==> src/rtl/enter_parking_lot.sv <==
// Entrance controller for the 8-spot lot: allocates the lowest free spot,
// drives the entry gate for GATE_CYCLES cycles and frees spots on exit.
module enter_parking_lot #(
   parameter int unsigned GATE_CYCLES = 4
) (
   input  logic       clk,
   input  logic       rst_n,
   input  logic       entry_req,
   input  logic [7:0] exit_location,
   output logic [2:0] park_number,
   output logic       entry_grant,
   output logic       entry_deny,
   output logic       gate_open,
   output logic [7:0] occupied,
   output logic       full,
   output logic [3:0] free_count,
   output logic       exit_error
);

   localparam int unsigned SPOTS = 8;
   localparam int unsigned CNT_W = 8;

   typedef enum logic [2:0] {
      IDLE    = 3'd0,
      ALLOC   = 3'd1,
      GATE    = 3'd2,
      DENY    = 3'd3,
      RELEASE = 3'd4
   } state_t;

   state_t             state, state_next;
   logic [CNT_W-1:0]   gate_cnt, gate_cnt_next;
   logic [2:0]         park_next;
   logic               grant_next, deny_next, gate_next;
   logic [2:0]         free_idx;
   logic [SPOTS-1:0]   alloc_mask, exit_mask, occupied_next;
   logic               exit_onehot, exit_valid, exit_err_next;
   logic [3:0]         ones;

   // Lowest-numbered free spot; spot 0 wins
   always_comb begin
      free_idx = '0;
      for (int i = SPOTS - 1; i >= 0; i--) begin
         if (!occupied[i]) free_idx = 3'(i);
      end
   end

   // Occupancy summary derived from the registered map
   always_comb begin
      ones = '0;
      for (int i = 0; i < SPOTS; i++) begin
         ones = ones + 4'(occupied[i]);
      end
      free_count = 4'(SPOTS) - ones;
      full       = &occupied;
   end

   // Next-state and registered-output decode
   always_comb begin
      state_next    = state;
      gate_cnt_next = gate_cnt;
      park_next     = park_number;
      grant_next    = 1'b0;
      deny_next     = 1'b0;
      gate_next     = 1'b0;
      case (state)
         IDLE: begin
            if (entry_req && !full) begin
               park_next  = free_idx;
               state_next = ALLOC;
               grant_next = 1'b1;
            end else if (entry_req) begin
               state_next = DENY;
               deny_next  = 1'b1;
            end
         end
         ALLOC: begin
            gate_cnt_next = CNT_W'(GATE_CYCLES);
            state_next    = GATE;
            gate_next     = 1'b1;
         end
         GATE: begin
            if (gate_cnt == CNT_W'(1)) begin
               state_next = RELEASE;
            end else begin
               gate_cnt_next = gate_cnt - CNT_W'(1);
               gate_next     = 1'b1;
            end
         end
         DENY: state_next = RELEASE;
         RELEASE: begin
            if (!entry_req) state_next = IDLE;
         end
         default: state_next = IDLE;
      endcase
   end

   // Exit validation and occupancy update; allocation never hits a freed bit
   always_comb begin
      exit_onehot   = (exit_location != '0) &&
                      ((exit_location & (exit_location - SPOTS'(1))) == '0);
      exit_valid    = exit_onehot && ((exit_location & occupied) != '0);
      exit_err_next = (exit_location != '0) && !exit_valid;
      exit_mask     = exit_valid ? exit_location : '0;
      alloc_mask    = (state == ALLOC) ? (SPOTS'(1) << park_number) : '0;
      occupied_next = (occupied & ~exit_mask) | alloc_mask;
   end

   // State and output registers
   always_ff @(posedge clk or negedge rst_n) begin
      if (!rst_n) begin
         state       <= IDLE;
         gate_cnt    <= '0;
         park_number <= '0;
         entry_grant <= 1'b0;
         entry_deny  <= 1'b0;
         gate_open   <= 1'b0;
         occupied    <= '0;
         exit_error  <= 1'b0;
      end else begin
         state       <= state_next;
         gate_cnt    <= gate_cnt_next;
         park_number <= park_next;
         entry_grant <= grant_next;
         entry_deny  <= deny_next;
         gate_open   <= gate_next;
         occupied    <= occupied_next;
         exit_error  <= exit_err_next;
      end
   end

endmodule

==> config.mk <==
export PLATFORM = ihp-sg13g2
export DESIGN_NAME = enter_parking_lot
export DESIGN_NICKNAME = d
export VERILOG_FILES = /design/src/rtl/enter_parking_lot.sv
export SDC_FILE = /design/constraint.sdc
export NUM_CORES = 1
export LEC_CHECK = 0
export BUFFER_PORTS_ARGS = -buffer_cell sg13g2_buf_2
export CAP_MARGIN = 10
export CORE_MARGIN = 20
export CORE_UTILIZATION = 61
export CTS_CLUSTER_DIAMETER = 50
export DETAILED_ROUTE_END_ITERATION = 8
export MAX_ROUTING_LAYER = Metal4
export PLACE_DENSITY = 0.89
export SYNTH_ARGS = -nofsm -noshare
export SYNTH_HDL_FRONTEND = slang
export SYNTH_SLANG_ARGS = --single-unit
==> constraint.sdc <==
create_clock -name clk -period 2.6 [get_ports clk]
set_clock_uncertainty 0.2 [all_clocks]
set_input_delay 0.13 -clock clk [delete_from_list [all_inputs] [get_ports clk]]
set_output_delay 0.13 -clock clk [all_outputs]
set_load 0.01 [all_outputs]
; Yosys cells after proc, flatten, opt, wreduce, memory -nomap -nowiden
; Index checks and enable logic that the tools add are counted.
[word_totals]
ff_bits = 26
out_inout_bits = 20
[classes]
addsub = 10
bitwise_logic = 5
n_eq_ne = 9
n_mux = 24
shift = 1
n_reduce_logical = 15
[op_table]
columns = cell, count
row1 = $mux W3, 12
row2 = $and A8 B8 Y8, 3
row3 = $mux W8, 3
row4 = $add A4 B1 Y4, 4
row5 = $pmux W8 S2, 1
row6 = $reduce_bool A8 Y1, 2
row7 = $sub A8 B1 Y8 const B, 2
row8 = $pmux W3 S5, 1
row9 = $eq A8 B1 Y1 const B, 1
row10 = $logic_not A8 Y1, 1
row11 = $not A8 Y8, 1
row12 = $or A8 B8 Y8, 1
row13 = $reduce_and A8 Y1, 1
row14 = $shl A1 B3 Y8 const A, 1
row15 = $eq A3 B2 Y1 const B, 2
row16 = $mux W1, 6
row17 = $ne A2 B2 Y1 const B, 3
row18 = $add A3 B1 Y4, 1
row19 = $logic_and A1 B1 Y1, 4
row20 = $reduce_and A2 Y1, 2
row21 = $sub A4 B4 Y4 const A, 1
row22 = $add A2 B1 Y3, 1
row23 = $eq A3 B1 Y1 const B, 1
row24 = $eq A3 B3 Y1 const B, 1
row25 = 7 further kinds, 8

; Depth between registers and ports, before layout
; Gate-level depths: netlist (run 1).
[depth]
ltp_word = 9
mapped_depth = 7
ltp_nobuf = 6

; Worst setup path after synthesis (run 1)
; OpenSTA, ideal clock, no wires.
[synth_timing]
path_kind = register -> output
start = reg occupied[1]
end = out free_count[2]
arrival_time_ns = 1.069
stages_incl_launch_ff = 8
path_buffers = 1
t_required_ns = 2.270
slack_ns = 1.201
path_cell_list = dfrbpq_1 > buf_4 > xnor2_1 > xnor2_1 > xnor2_1 > o21ai_1 > a221oi_1 > xor2_1
[synth_via]
elab_chain_cells = 8
[synth_rtl]
columns = element, line_no
row1 = "start, declared", 14  ; output logic [7:0] occupied,
row2 = "start signal, assigned", 127  ; occupied <= occupied_next;
row3 = $add A1 B1 Y2, 52  ; ones = ones + 4'(occupied[i]);
row4 = $add A2 B1 Y3, 52
row5 = $add A3 B1 Y4, 52
row6 = $add A4 B1 Y4 (4 in series), 52
row7 = $sub A4 B4 Y4, 54  ; free_count = 4'(SPOTS) - ones;
row8 = "end, declared", 16  ; output logic [3:0] free_count,
; No other way between the ends.

; Worst setup path after layout (run 1)
; Same ends and word-level chain as after synthesis.

==> summary.txt, run 1 <==
Timing
  – Final setup fails: 0
  – Final Cycle Share: between 70% and 80%
  – Fin. max-slew vios: 0
  – Final Hold Viols: 0
  – Minimum hold slack: 22.6 ps
  – Number of max-fanout violations in the final report: 0
  – Slew headroom: about nine tenths
  – Final setup TNS: 0 ps
  – Crit path time final: 1900 ps
  – Unrepaired setup endpoints after global routing: false
  – Fmax: between 0.5 and 0.6 GHz
  – Worst slew pin tran: 279 ps

Global route
  – Metal2 usage: 16.5%
  – Metal3 usage: 11.4%
  – Busiest grt layer: Metal2
  – Largest net degree at the start of global routing: 9
  – Grt Metal4 use: 0.0786%
  – GRT overflow: 0
  – Vias in the first global route: 1697
  – Initial antenna violation count: 0
  – Total GRT Usage: 9.54%
  – Global-route wire length before repair: 9630 um

Clock network
  – # Post-CTS Setup Buffers: 0
  – CTS clk-pin slew, worst paths: 50 ps
  – Clock buffer depth: 2
  – Clock net sink count: 26
  – TritonCTS clock tree: built
  – Clock latency on the worst-skew pair: approximately 190 ps
  – Root buf cell: buf_4
  – CTS buffer count: 5
  – Level count of the clock H-tree: 2

Pwr
  – Psw: between 0.0006 and 0.0007 W
  – VDD IR-drop max: approximately 2.4 mV
  – Leak: 86.3 nW
  – Clk pwr share: 8.8%
  – Comb power frac: 45.0%
  – Sequential Power Share: 46.2%
  – Switching fraction of total power: 35.2%
  – Pwr/cell area: ~520 nW/um^2
  – Cell Int Power: 0.00116 W

Floorplan
  – Rows: 17
  – # IOs: 31
  – Starting Density: 66.8%
  – Tap Cells: 0
  – Core Area: 4500 um^2
  – Die area: 12200 um^2
  – DIE HEIGHT: 110 um
  – Die W: approximately 110 um

Placed design
  – Gpl congestion: ~0.62
  – Port Buffer Count: 30
  – Placed Area: 3300 um^2
  – Detailed placement HPWL: 4660 um

Worst setup path
  – Max FO, Critical Path: 8
  – Critical path destination: free_count[2]
  – FF-to-FF End: park_number[1]
  – R2R setup slack: roughly 1100 ps
  – Critical path class: reg -> out
  – Startpoint Class: flop
  – Critical Path RT: 2270 ps
  – Critical Path End Type: primary output
  – Critical Path Start: occupied[1]
  – Cells on worst reg2reg path: 6
  – Worst r2r src: occupied[2]
  – Critical path data arrival time: 1570 ps

Detailed routing
  – Vias: 1712
  – DR DRC count: 0
  – Pre-Repair DR Iteration Count: 4
  – Starting DRC count in detailed routing: ~100
  – Post-route ant nets: 0
  – Total Wirelength: roughly 5900 um
  – DR vias/cell: 6.74
  – Drt wl/cell: 23.3 um

Synth
  – Top FF cell, synth: dfrbpq_1
  – Mapped cell area: 3010 um^2
  – YS warnings: 1
  – Yosys cell types: 28
  – Syn Nets: 220
  – Part of the Yosys area used for sequential elements: 42.3%
  – Post-Synthesis Cells: 209
  – Seq cells post-synth: 26
  – Syn avg cell area: 14.4 um^2

Final layout
  – Layout area overhead: 14.1%
  – FILL cells: 207
  – Nets@finish: 265
  – Fraction of layout cells with a size suffix above 1: 14.2%
  – Final instance area: ~3400 um^2
  – Diodes inserted: 0

Hold path
  – Min-delay worst type: in -> reg
  – Hold path start: exit_location[0]

Status
  – Status: complete, no violations

Run
  – Max cap viols: 0
-- Yosys cell counts (3+ instances only) --
cell type | n | area, um^2
dfrbpq_1 | 26 | 1270
o21ai_1 | 25 | 227
nand2_1 | 23 | 167
nor2_1 | 17 | 123
inv_1 | 15 | 81.6
a21oi_1 | 12 | 109
xnor2_1 | 10 | 145
nand3_1 | 8 | 72.6
nor3_1 | 8 | 72.6
nand2b_1 | 7 | 63.5
and2_1 | 6 | 54.4
buf_1 | 6 | 43.5
nand4_1 | 6 | 65.3
a21o_1 | 5 | 63.5
a221oi_1 | 5 | 72.6
a22oi_1 | 5 | 54.2
xor2_1 | 4 | 58.1
nor2b_1 | 3 | 27.2
nor4_1 | 3 | 32.7
or3_1 | 3 | 38.1
-- registers in the layout (all words and copies together) (netlist names) --
signal       flops
gate_cnt         8
occupied         8
park_number      3
state            3
entry_deny       1
entry_grant      1
exit_error       1
gate_open        1
-- repair_timing --
action	CTS	global route
hold buffers	3	0
gates resized for setup	0	0
endpoints found under the hold margin	9	0
-- layout make-up --
| cell class | instances | area, um^2 | share of cell area, % |
|---|---|---|---|
| clock inverters | 2 | 10.9 | 0.317 |
| repair buffers | 47 | 423 | 12.3 |
| clock buffers | 5 | 72.6 | 2.11 |
| inverters | 15 | 81.6 | 2.38 |
| flip-flops and latches | 26 | 1270 | 37.1 |
| multi-input cells | 159 | 1570 | 45.8 |
-- worst min path at each step --
stage | end | slack (ps) | cells after the start
2_1_floorplan | entry_deny | 3 | 1
3_3_place_gp | entry_deny | 80 | 2
3_5_place_dp | entry_deny | 80 | 2
4_1_cts | occupied[2] | 10 | 3
5_1_grt | occupied[2] | 6 | 3
6_report | occupied[0] | 20 | 3
-- power by group through the flow --
stage               Combinational (W)  Clock [W]  Sequential (W)
floorplan                    0.000512          0        0.000832
global placement             0.000766          0        0.000823
detailed placement           0.000795          0        0.000831
CTS                          0.000806   0.000160        0.000824
global route                 0.000888   0.000174        0.000839
finish                       0.000805   0.000157        0.000827
-- routing by layer --
layer / routed length (um) / vias up
Metal4: 339 / 0
Metal1: - / 838
Metal5: 0 / -
Metal2: 2810 / 790
Metal3: 2760 / 84
-- critical path, stage by stage, from the launching register on --
cell	delay, ps
dfrbpq_1	240
buf_1	180
or2_1	150
a21oi_1	100
a21oi_1	110
nand3_1	120
a221oi_1	230
xor2_1	150
buf_2	100
-- cells by family (layout without fill, tap and decap cells) --
group                     count (synthesis)  count (layout)  share of synthesized area [%]
muxes                                     1               1                          0.603
xor gates and xnor gates                 14              14                           6.75
AOI/OAI and AO/OA                        52              52                           17.5
and+or+nand+nor                          92              92                           27.4
DFF                                      26              26                           42.3
buffers and inverters                    24              69                           5.43
-- stage by stage --
stage | worst slack (ps) | util, % | power [W] | cells
after CTS | 704 | 76.3 | 0.00179 | 254
final | 701 | 76.3 | 0.00179 | 254
after global placement | 1030 | 73.3 | 0.00159 | 244
after global routing | 571 | 76.3 | 0.00190 | 254
after detailed placement | 934 | 73.3 | 0.00163 | 244
after floorplan | 1200 | - | 0.00134 | 209
-- placed cells by master, fill, tap and decap left out, types with 2 or more instances in the layout --
| cell type | synthesis | final |
|---|---|---|
| nor4_1 | 3 | 3 |
| nand3b_1 | 2 | 2 |
| a221oi_1 | 5 | 5 |
| nor2b_1 | 3 | 3 |
| or4_1 | 2 | 2 |
| nor3_1 | 8 | 8 |
| or2_1 | 2 | 2 |
| inv_1 | 15 | 17 |
| a22oi_1 | 5 | 5 |
| a21o_1 | 5 | 5 |
| buf_1 | 6 | 14 |
| buf_2 | 1 | 30 |
| o21ai_1 | 25 | 25 |
| nand3_1 | 8 | 8 |
| nand2b_1 | 7 | 7 |
| dlygate4sd3_1 | 0 | 3 |
| nand4_1 | 6 | 6 |
| nand2_1 | 23 | 23 |
| nor2_1 | 17 | 17 |
| dfrbpq_1 | 26 | 26 |
| and2_1 | 6 | 6 |
| buf_4 | 2 | 5 |
| xor2_1 | 4 | 4 |
| or3_1 | 3 | 3 |
| a21oi_1 | 12 | 12 |
| xnor2_1 | 10 | 10 |
Note: power is estimated with default switching activity, not from simulation.
==> inputs of run 2 (changes only) <==
--- a/config.mk
+++ b/config.mk
@@ -5,14 +5,15 @@
 export SDC_FILE = /design/constraint.sdc
 export NUM_CORES = 1
 export LEC_CHECK = 0
+export ABC_AREA = 1
 export BUFFER_PORTS_ARGS = -buffer_cell sg13g2_buf_2
 export CAP_MARGIN = 10
 export CORE_MARGIN = 20
-export CORE_UTILIZATION = 61
+export CORE_UTILIZATION = 56
 export CTS_CLUSTER_DIAMETER = 50
 export DETAILED_ROUTE_END_ITERATION = 8
 export MAX_ROUTING_LAYER = Metal4
-export PLACE_DENSITY = 0.89
+export PLACE_DENSITY = 0.83
 export SYNTH_ARGS = -nofsm -noshare
 export SYNTH_HDL_FRONTEND = slang
 export SYNTH_SLANG_ARGS = --single-unit
==> constraint.sdc (replaced) <==
create_clock -name clk -period 1.9 [get_ports clk]
set_clock_uncertainty 0.2 [all_clocks]
set_input_delay 0.095 -clock clk [delete_from_list [all_inputs] [get_ports clk]]
set_output_delay 0.095 -clock clk [all_outputs]
set_load 0.01 [all_outputs]
==> run 2 against run 1 <==
  * Wire length shrank 4.7%
  * Cell area grew 1.1%
  * Sequential share of layout area shrank 0.39 points
  * Total power grew 38%
==> summary.txt, run 2 <==
Synth
  – Seq cells post-synth: 26 (unchanged)
  – Top FF cell, synth: dfrbpq_1
  – Mapped cell area: 2910 um^2 (-3.2%)
  – Syn Nets: 232 (+5.5%)
  – Syn avg cell area: 13.2 um^2 (-8.5%)
  – Post-synth top cells: 49 x nand2_1, 35 x inv_1, 26 x dfrbpq_1, 24 x nand3_1, 17 x o21ai_1
  – Share of the synthesized area in the top cell type: 43.7% (+1.4 points)
  – Top cells by area, synth: dfrbpq_1 44%, nand2_1 12%, nand3_1 7.5%
  – Yosys cell types: 21 (-25%)
  – Part of the Yosys area used for sequential elements: 43.7% (+1.4 points)
  – YS warnings: 1 (unchanged)
  – Leading area contributor after synthesis: dfrbpq_1
  – Most frequent cell after synthesis: nand2_1
  – Post-Synthesis Cells: 221 (+5.7%)

Worst setup path
  – Critical path class: reg -> out
  – Max FO, Critical Path: 8 (unchanged)
  – Cells on worst reg2reg path: 7 (+1)
  – Critical Path End Type: primary output
  – FF-to-FF End: gate_cnt[1]
  – Startpoint Class: flop
  – Critical path data arrival time: 1330 ps (-240 ps)
  – Critical Path RT: 1600 ps (-670 ps)
  – R2R setup slack: 460 ps (-680 ps)
  – Worst r2r src: state[0]

Run
  – Max cap viols: 0 (unchanged)

Floorplan
  – Die W: 112 um (+1.7%)
  – # IOs: 31 (unchanged)
  – Starting Density: 59.9% (-7.0 points)
  – DIE HEIGHT: 112 um (+1.7%)
  – Tap Cells: 0 (unchanged)
  – Die area: 12600 um^2 (+3.5%)
  – Rows: 18 (+1)
  – Core Area: 4870 um^2 (+8.1%)

Clock network
  – CTS buffer count: 5 (unchanged)
  – CTS clk-pin slew, worst paths: 50 ps (about the same)
  – Level count of the clock H-tree: 2 (unchanged)
  – TritonCTS clock tree: built
  – Resized cells post-CTS: 0 (unchanged)
  – Clock latency on the worst-skew pair: 190 ps (about the same)
  – Clock buffer depth: 2 (unchanged)
  – Root buf cell: buf_4
  – Clock net sink count: 26 (unchanged)

Pwr
  – Cell Int Power: 0.00157 W (+35%)
  – Final Power: 0.00248 W (+38%)
  – Clk pwr share: 8.5% (-0.3 points)
  – Leak: 103 nW (+19%)
  – Switching fraction of total power: 36.6% (+1.5 points)
  – Sequential Power Share: 48.0% (+1.8 points)
  – Psw: 0.000908 W (+44%)
  – Pwr/cell area: 714 nW/um^2 (+37%)
  – VDD IR-drop max: 5.95 mV (+150%)
  – Comb power frac: 43.5% (-1.5 points)

Final layout
  – Commonest non-fill, non-tap cell in the layout: nand2_1
  – Fin cells: 273 (+7.5%)
  – Largest regs: gate_cnt x8, occupied x8
  – Multi-input logic area: 1440 um^2 (-8.3%)
  – Register area: 1270 um^2 (unchanged)
  – Fraction of layout cells with a size suffix above 1: 17.2% (+3.0 points)
  – FILL cells: 255 (+23%)
  – Layout area overhead: 19.1%
  – Diodes inserted: 0 (unchanged)
  – Most frequent cells in the layout: 49 x nand2_1, 37 x inv_1, 31 x buf_2
  – Nets@finish: 284 (+7.2%)

Timing
  – Crit path time final: 1630 ps
  – Final setup TNS: 0 ps (unchanged)
  – Worst slew pin tran: 340 ps (+61.5 ps)
  – Minimum hold slack: 92.7 ps (+70.1 ps)
  – Final Hold Viols: 0 (unchanged)
  – Number of max-fanout violations in the final report: 0 (unchanged)
  – Final Cycle Share: 85.8%
  – Slew headroom: 86.4% (-2.5 points)
  – Unrepaired setup endpoints after global routing: false
  – Fin. max-slew vios: 0 (unchanged)
  – Final setup fails: 0 (unchanged)
  – Fmax: 0.614 GHz

Global route
  – Global-route wire length before repair: 9010 um (-6.4%)
  – Largest net degree at the start of global routing: 9 (unchanged)
  – Total GRT Usage: 8.86% (-0.68 points)
  – GRT overflow: 0 (unchanged)
  – Initial antenna violation count: 0 (unchanged)
  – Vias in the first global route: 1522 (-10%)

Detailed routing
  – Total Wirelength: 5630 um (-4.7%)
  – Post-route ant nets: 0 (unchanged)
  – Pre-Repair DR Iteration Count: 4 (unchanged)
  – Starting DRC count in detailed routing: 79 (-20%)
  – Vias: 1598 (-6.7%)
  – DR DRC count: 0 (unchanged)
  – Drt wl/cell: 20.6 um (-11%)
  – DR vias/cell: 5.85 (-13%)

Placed design
  – Gpl congestion: 0.607 (-1.8%)
  – Port Buffer Count: 30 (unchanged)
  – Placed Cells: 256 (+4.9%)
  – Detailed placement HPWL: 4210 um (-9.6%)

Status
  – Status: complete, no violations

Hold path
  – Hold EP: gate_cnt[7]
  – Hold path start: gate_cnt[7]
  – Hold depth: 1 (-2)
  – Min-delay worst type: reg -> reg
[run 2: changes by cell type after synthesis, moves of 5 or more]
cell | before | now
o21ai_1 | 25 | 17
inv_1 | 15 | 35
nand2_1 | 23 | 49
nand2b_1 | 7 | 1
a221oi_1 | 5 | 0
nand4_1 | 6 | 13
and2_1 | 6 | 1
nor3_1 | 8 | 3
nand3_1 | 8 | 24
buf_1 | 6 | 1
[run 2: critical path: stages, from the launching register on]
cell	delay, ps
dfrbpq_1	270
xnor2_1	160
xnor2_1	180
nand3_1	150
nand3_1	80
nand3_1	120
nand2_1	50
nand2_1	50
buf_2	80
[run 2: final cells by class]
cell class / instances / share of cell area (%)
Clock inverter: 2 / 0.314
Sequential cell: 26 / 36.7
Timing Repair Buffer: 46 / 13.9
Clock buffer: 5 / 2.09
Multi-Input combinational cell: 159 / 41.6
Inverter: 35 / 5.49
[run 2: power groups by stage]
stage / Clock (W) / Combinational, W / Sequential, W
after global placement: 0 / 0.00105 / 0.00119
after detailed placement: 0 / 0.00106 / 0.00120
after CTS: 0.000217 / 0.00108 / 0.00119
final: 0.000211 / 0.00108 / 0.00119
after floorplan: 0 / 0.000696 / 0.00118
after global routing: 0.000238 / 0.00121 / 0.00121
[run 2: kinds of logic after synthesis]
| kind of cell | synth area share [%] |
|---|---|
| DFF | 43.7 |
| and+or+nand+nor | 34.9 |
| buffers and inverters | 6.79 |
| xor gates and xnor gates | 4.48 |
| AOI/OAI and AO/OA | 10.1 |
[run 2: metal layers]
metal   vias to the layer above  track usage (%)  wire [um]
Metal4                        0                0        185
Metal2                      706             16.6       2990
Metal5                        -                -          0
Metal3                       42             9.68       2450
Metal1                      850                -          -
[run 2: how the worst max path moves through the flow]
stage                 from            end  depth (start not counted)
2_1_floorplan  occupied[1]  free_count[1]                          7
5_1_grt        occupied[2]  free_count[2]                          9
4_1_cts        occupied[2]  free_count[2]                          8
6_report       occupied[1]  free_count[2]                          8
3_5_place_dp   occupied[2]  free_count[2]                          8
3_3_place_gp   occupied[0]       state[1]                          8
[run 2: through the flow]
step | area (um^2) | util [%] | setup slack, ps
final | 3470 | 71.3 | 270
after global placement | 3220 | 66.3 | 510
after CTS | 3470 | 71.3 | 263
after floorplan | 2910 | - | 647
after global routing | 3470 | 71.3 | 107
after detailed placement | 3220 | 66.3 | 484
[run 2: timing repair]
action / in CTS / in global routing
hold endpoints to repair: 16 / 0
setup buffers: 0 / 0
hold buffers: 10 / 0
endpoints found under the setup margin: 0 / 0
==> inputs of run 3 (changes only) <==
--- a/config.mk
+++ b/config.mk
@@ -6,12 +6,13 @@
 export NUM_CORES = 1
 export LEC_CHECK = 0
 export ABC_AREA = 1
-export BUFFER_PORTS_ARGS = -buffer_cell sg13g2_buf_2
 export CAP_MARGIN = 10
 export CORE_MARGIN = 20
-export CORE_UTILIZATION = 56
+export CORE_UTILIZATION = 62
 export CTS_CLUSTER_DIAMETER = 50
 export DETAILED_ROUTE_END_ITERATION = 8
+export DONT_BUFFER_PORTS = 1
+export HOLD_SLACK_MARGIN = 0.15
 export MAX_ROUTING_LAYER = Metal4
 export PLACE_DENSITY = 0.83
 export SYNTH_ARGS = -nofsm -noshare
==> run 3 against run 2 <==
  * Wire length rose by 1.3%
  * Combinational power fell by 16%
  * Global-route usage grew 0.77 points
  * Sequential power hardly changed
  * Non-clock buffer count is 25 lower
  * Register-to-register slack worse by 130 ps
  * Clock-buffer cell count did not move
  * Final cell count fell by 9.2%
  * Die area fell by 6.3%
  * Worst setup slack lost 180 ps
  * Hold slack gained 49 ps
  * Total power shrank 7.3%
==> summary.txt, run 3 (synthesis results as in run 2) <==
Status
  – Status: complete, no violations

Final layout
  – Nets@finish: 259 (-8.8%)
  – Final instance area: 3250 um^2 (-6.3%)
  – FILL cells: 211 (-17%)
  – Multi-input logic area: 1450 um^2 (+0.25%)
  – Largest regs: gate_cnt x8, occupied x8
  – Diodes inserted: 0 (unchanged)
  – Commonest non-fill, non-tap cell in the layout: nand2_1
  – Fraction of layout cells with a size suffix above 1: 8.06% (-9.2 points)
  – Fin cells: 248 (-9.2%)
  – Final Util: 74.2% (+2.9 points)
  – Register area: 1270 um^2 (unchanged)
  – Most frequent cells in the layout: 48 x nand2_1, 36 x inv_1, 26 x dfrbpq_1
  – Layout area overhead: 11.6%

Detailed routing
  – DR DRC count: 0 (unchanged)
  – Starting DRC count in detailed routing: 56 (-29%)
  – Post-route ant nets: 0 (unchanged)
  – Drt wl/cell: 23.0 um (+11%)
  – Pre-Repair DR Iteration Count: 4 (unchanged)
  – DR vias/cell: 6.39 (+9.1%)
  – Total Wirelength: 5700 um (+1.3%)
  – Vias: 1584 (-0.88%)

Worst setup path
  – Cells on worst reg2reg path: 8 (+1)
  – Worst r2r src: occupied[6]
  – CP max-delay cell: dlygate4sd3_1
  – Critical path buffers and inverters: 4 (+3)
  – R2R setup slack: 330 ps (-130 ps)
  – Crit path max-delay family: buffers and inverters
  – Critical path destination: occupied[6]
  – Crit path cell chain: dlygate4sd3_1 -> inv_1 -> nand3_1 -> nand2_1 -> nand4_1 -> nor2_2 -> buf_4 -> nand3_1 -> dlygate4sd3_1 -> nand2_1 -> nand2_1
  – Startpoint Class: input port
  – Critical path class: in -> reg
  – FF-to-FF End: occupied[6]
  – Max FO, Critical Path: 8 (unchanged)
  – CP most frequent cell: nand2_1
  – Slowest stage delay, CP: 430 ps (+160 ps)
  – Critical path data arrival time: 1700 ps (+370 ps)
  – Critical Path Start: exit_location[3]
  – Critical Path End Type: flop
  – Stages on the worst setup path: 11 (+3)
  – Critical Path RT: 1790 ps (+190 ps)

Floorplan
  – # IOs: 31 (unchanged)
  – Rows: 17 (-1)
  – Core Area: 4380 um^2 (-10%)
  – Tap Cells: 0 (unchanged)
  – DIE HEIGHT: 109 um (-3.2%)
  – Starting Density: 66.5% (+6.6 points)
  – Die W: 109 um (-3.2%)
  – Die area: 11800 um^2 (-6.3%)

Timing
  – Fmax: 0.554 GHz (-9.7%)
  – Final setup TNS: 0 ps (unchanged)
  – Fin. max-slew vios: 0 (unchanged)
  – Crit path time final: 1810 ps (+176 ps)
  – Final setup fails: 0 (unchanged)
  – Number of max-fanout violations in the final report: 0 (unchanged)
  – Final Hold Viols: 0 (unchanged)
  – Slew headroom: 87.5% (+1.1 points)
  – Unrepaired setup endpoints after global routing: false
  – Worst slew pin tran: 313 ps (-27.2 ps)
  – Minimum hold slack: 142 ps (+49.4 ps)
  – Final Cycle Share: 95.0% (+9.2 points)

Clock network
  – Level count of the clock H-tree: 2 (unchanged)
  – Clock buffer depth: 2 (unchanged)
  – CTS clk-pin slew, worst paths: 80 ps (+30 ps)
  – Clock net sink count: 26 (unchanged)
  – Root buf cell: buf_2
  – Clock latency on the worst-skew pair: 200 ps (about the same)
  – TritonCTS clock tree: built
  – CTS buffer count: 5 (unchanged)

Placed design
  – Detailed placement HPWL: 4130 um (-1.9%)
  – Placed Cells: 223 (-13%)
  – Placed Area: 2930 um^2 (-9.2%)
  – Port Buffer Count: 0 (-100%)
  – Gpl congestion: 0.672 (+11%)

Pwr
  – VDD IR-drop max: 8.68 mV (+46%)
  – Leak: 85.2 nW (-17%)
  – Pwr/cell area: 706 nW/um^2 (-1.0%)

Hold path
  – Min-delay worst type: in -> reg

Global route
  – Largest net degree at the start of global routing: 27 (+18)
  – Initial antenna violation count: 0 (unchanged)
  – GRT overflow: 0 (unchanged)
  – Vias in the first global route: 1582 (+3.9%)
  – Total GRT Usage: 9.64% (+0.77 points)
  – Global-route wire length before repair: 9440 um (+4.8%)

Run
  – Max cap viols: 0 (unchanged)
## run 3: changes by cell type in the layout (fill, tap and decap cells not counted)
cell and delta:
inv_1 -1, inv_2 +1, dlygate4sd2_1 +3, nand2_2 +1, nand2_1 -1, buf_2 -25, dlygate4sd3_1 +1, buf_4 -4
## run 3: final cells by class
| type | instances | share of cell area (%) |
|---|---|---|
| Clock buffer | 5 | 1.40 |
| Clock inverter | 2 | 0.335 |
| Inverter | 35 | 5.92 |
| Multi-Input combinational cell | 159 | 44.5 |
| Sequential cell | 26 | 39.2 |
| Timing Repair Buffer | 21 | 8.71 |
## run 3: worst reg2reg max path, stage delays in order (launching register included)
cell	delay, ps
dfrbpq_1	330
nand2_1	90
nand4_1	70
o21ai_1	70
nor2_2	110
nand3_1	100
dlygate4sd3_1	400
nand2_1	40
nand2_1	60
## run 3: worst min-delay path by stage
stage	startpoint	end	slack, ps	cells past startpoint
2_1_floorplan	rst_n	entry_deny	-8	0
3_3_place_gp	rst_n	park_number[1]	2	0
3_5_place_dp	rst_n	park_number[0]	3	0
4_1_cts	gate_cnt[1]	gate_cnt[1]	150	2
5_1_grt	exit_location[1]	occupied[1]	150	4
6_report	exit_location[2]	occupied[2]	140	4
## run 3: per-layer routing
layer   wire length (um)  global-route usage [%]  vias to the layer above
Metal2              2870                    17.4                      748
Metal3              2700                    11.0                       34
Metal4               138                       0                        0
Metal1                 -                       -                      802
Metal5                 0                       -                        -
## run 3: where the power goes
group          switching (W)  internal (W)
sequential          0.000203       0.00102
combinational       0.000574      0.000332
clock               0.000111     0.0000562
## run 3: metrics by stage
stage               total power (W)  setup slack, ps
floorplan                   0.00188              647
global placement            0.00204              507
detailed placement          0.00209              400
CTS                         0.00229             50.2
global route                0.00247             25.5
finish                      0.00230             94.4
## run 3: timing repair
| action | in CTS | in global routing |
|---|---|---|
| setup buffers | 0 | 0 |
| hold buffers | 15 | 0 |
| gates resized for setup | 0 | 8 |
| endpoints found under the setup margin | 0 | 3 |
| hold endpoints to repair | 45 | 0 |
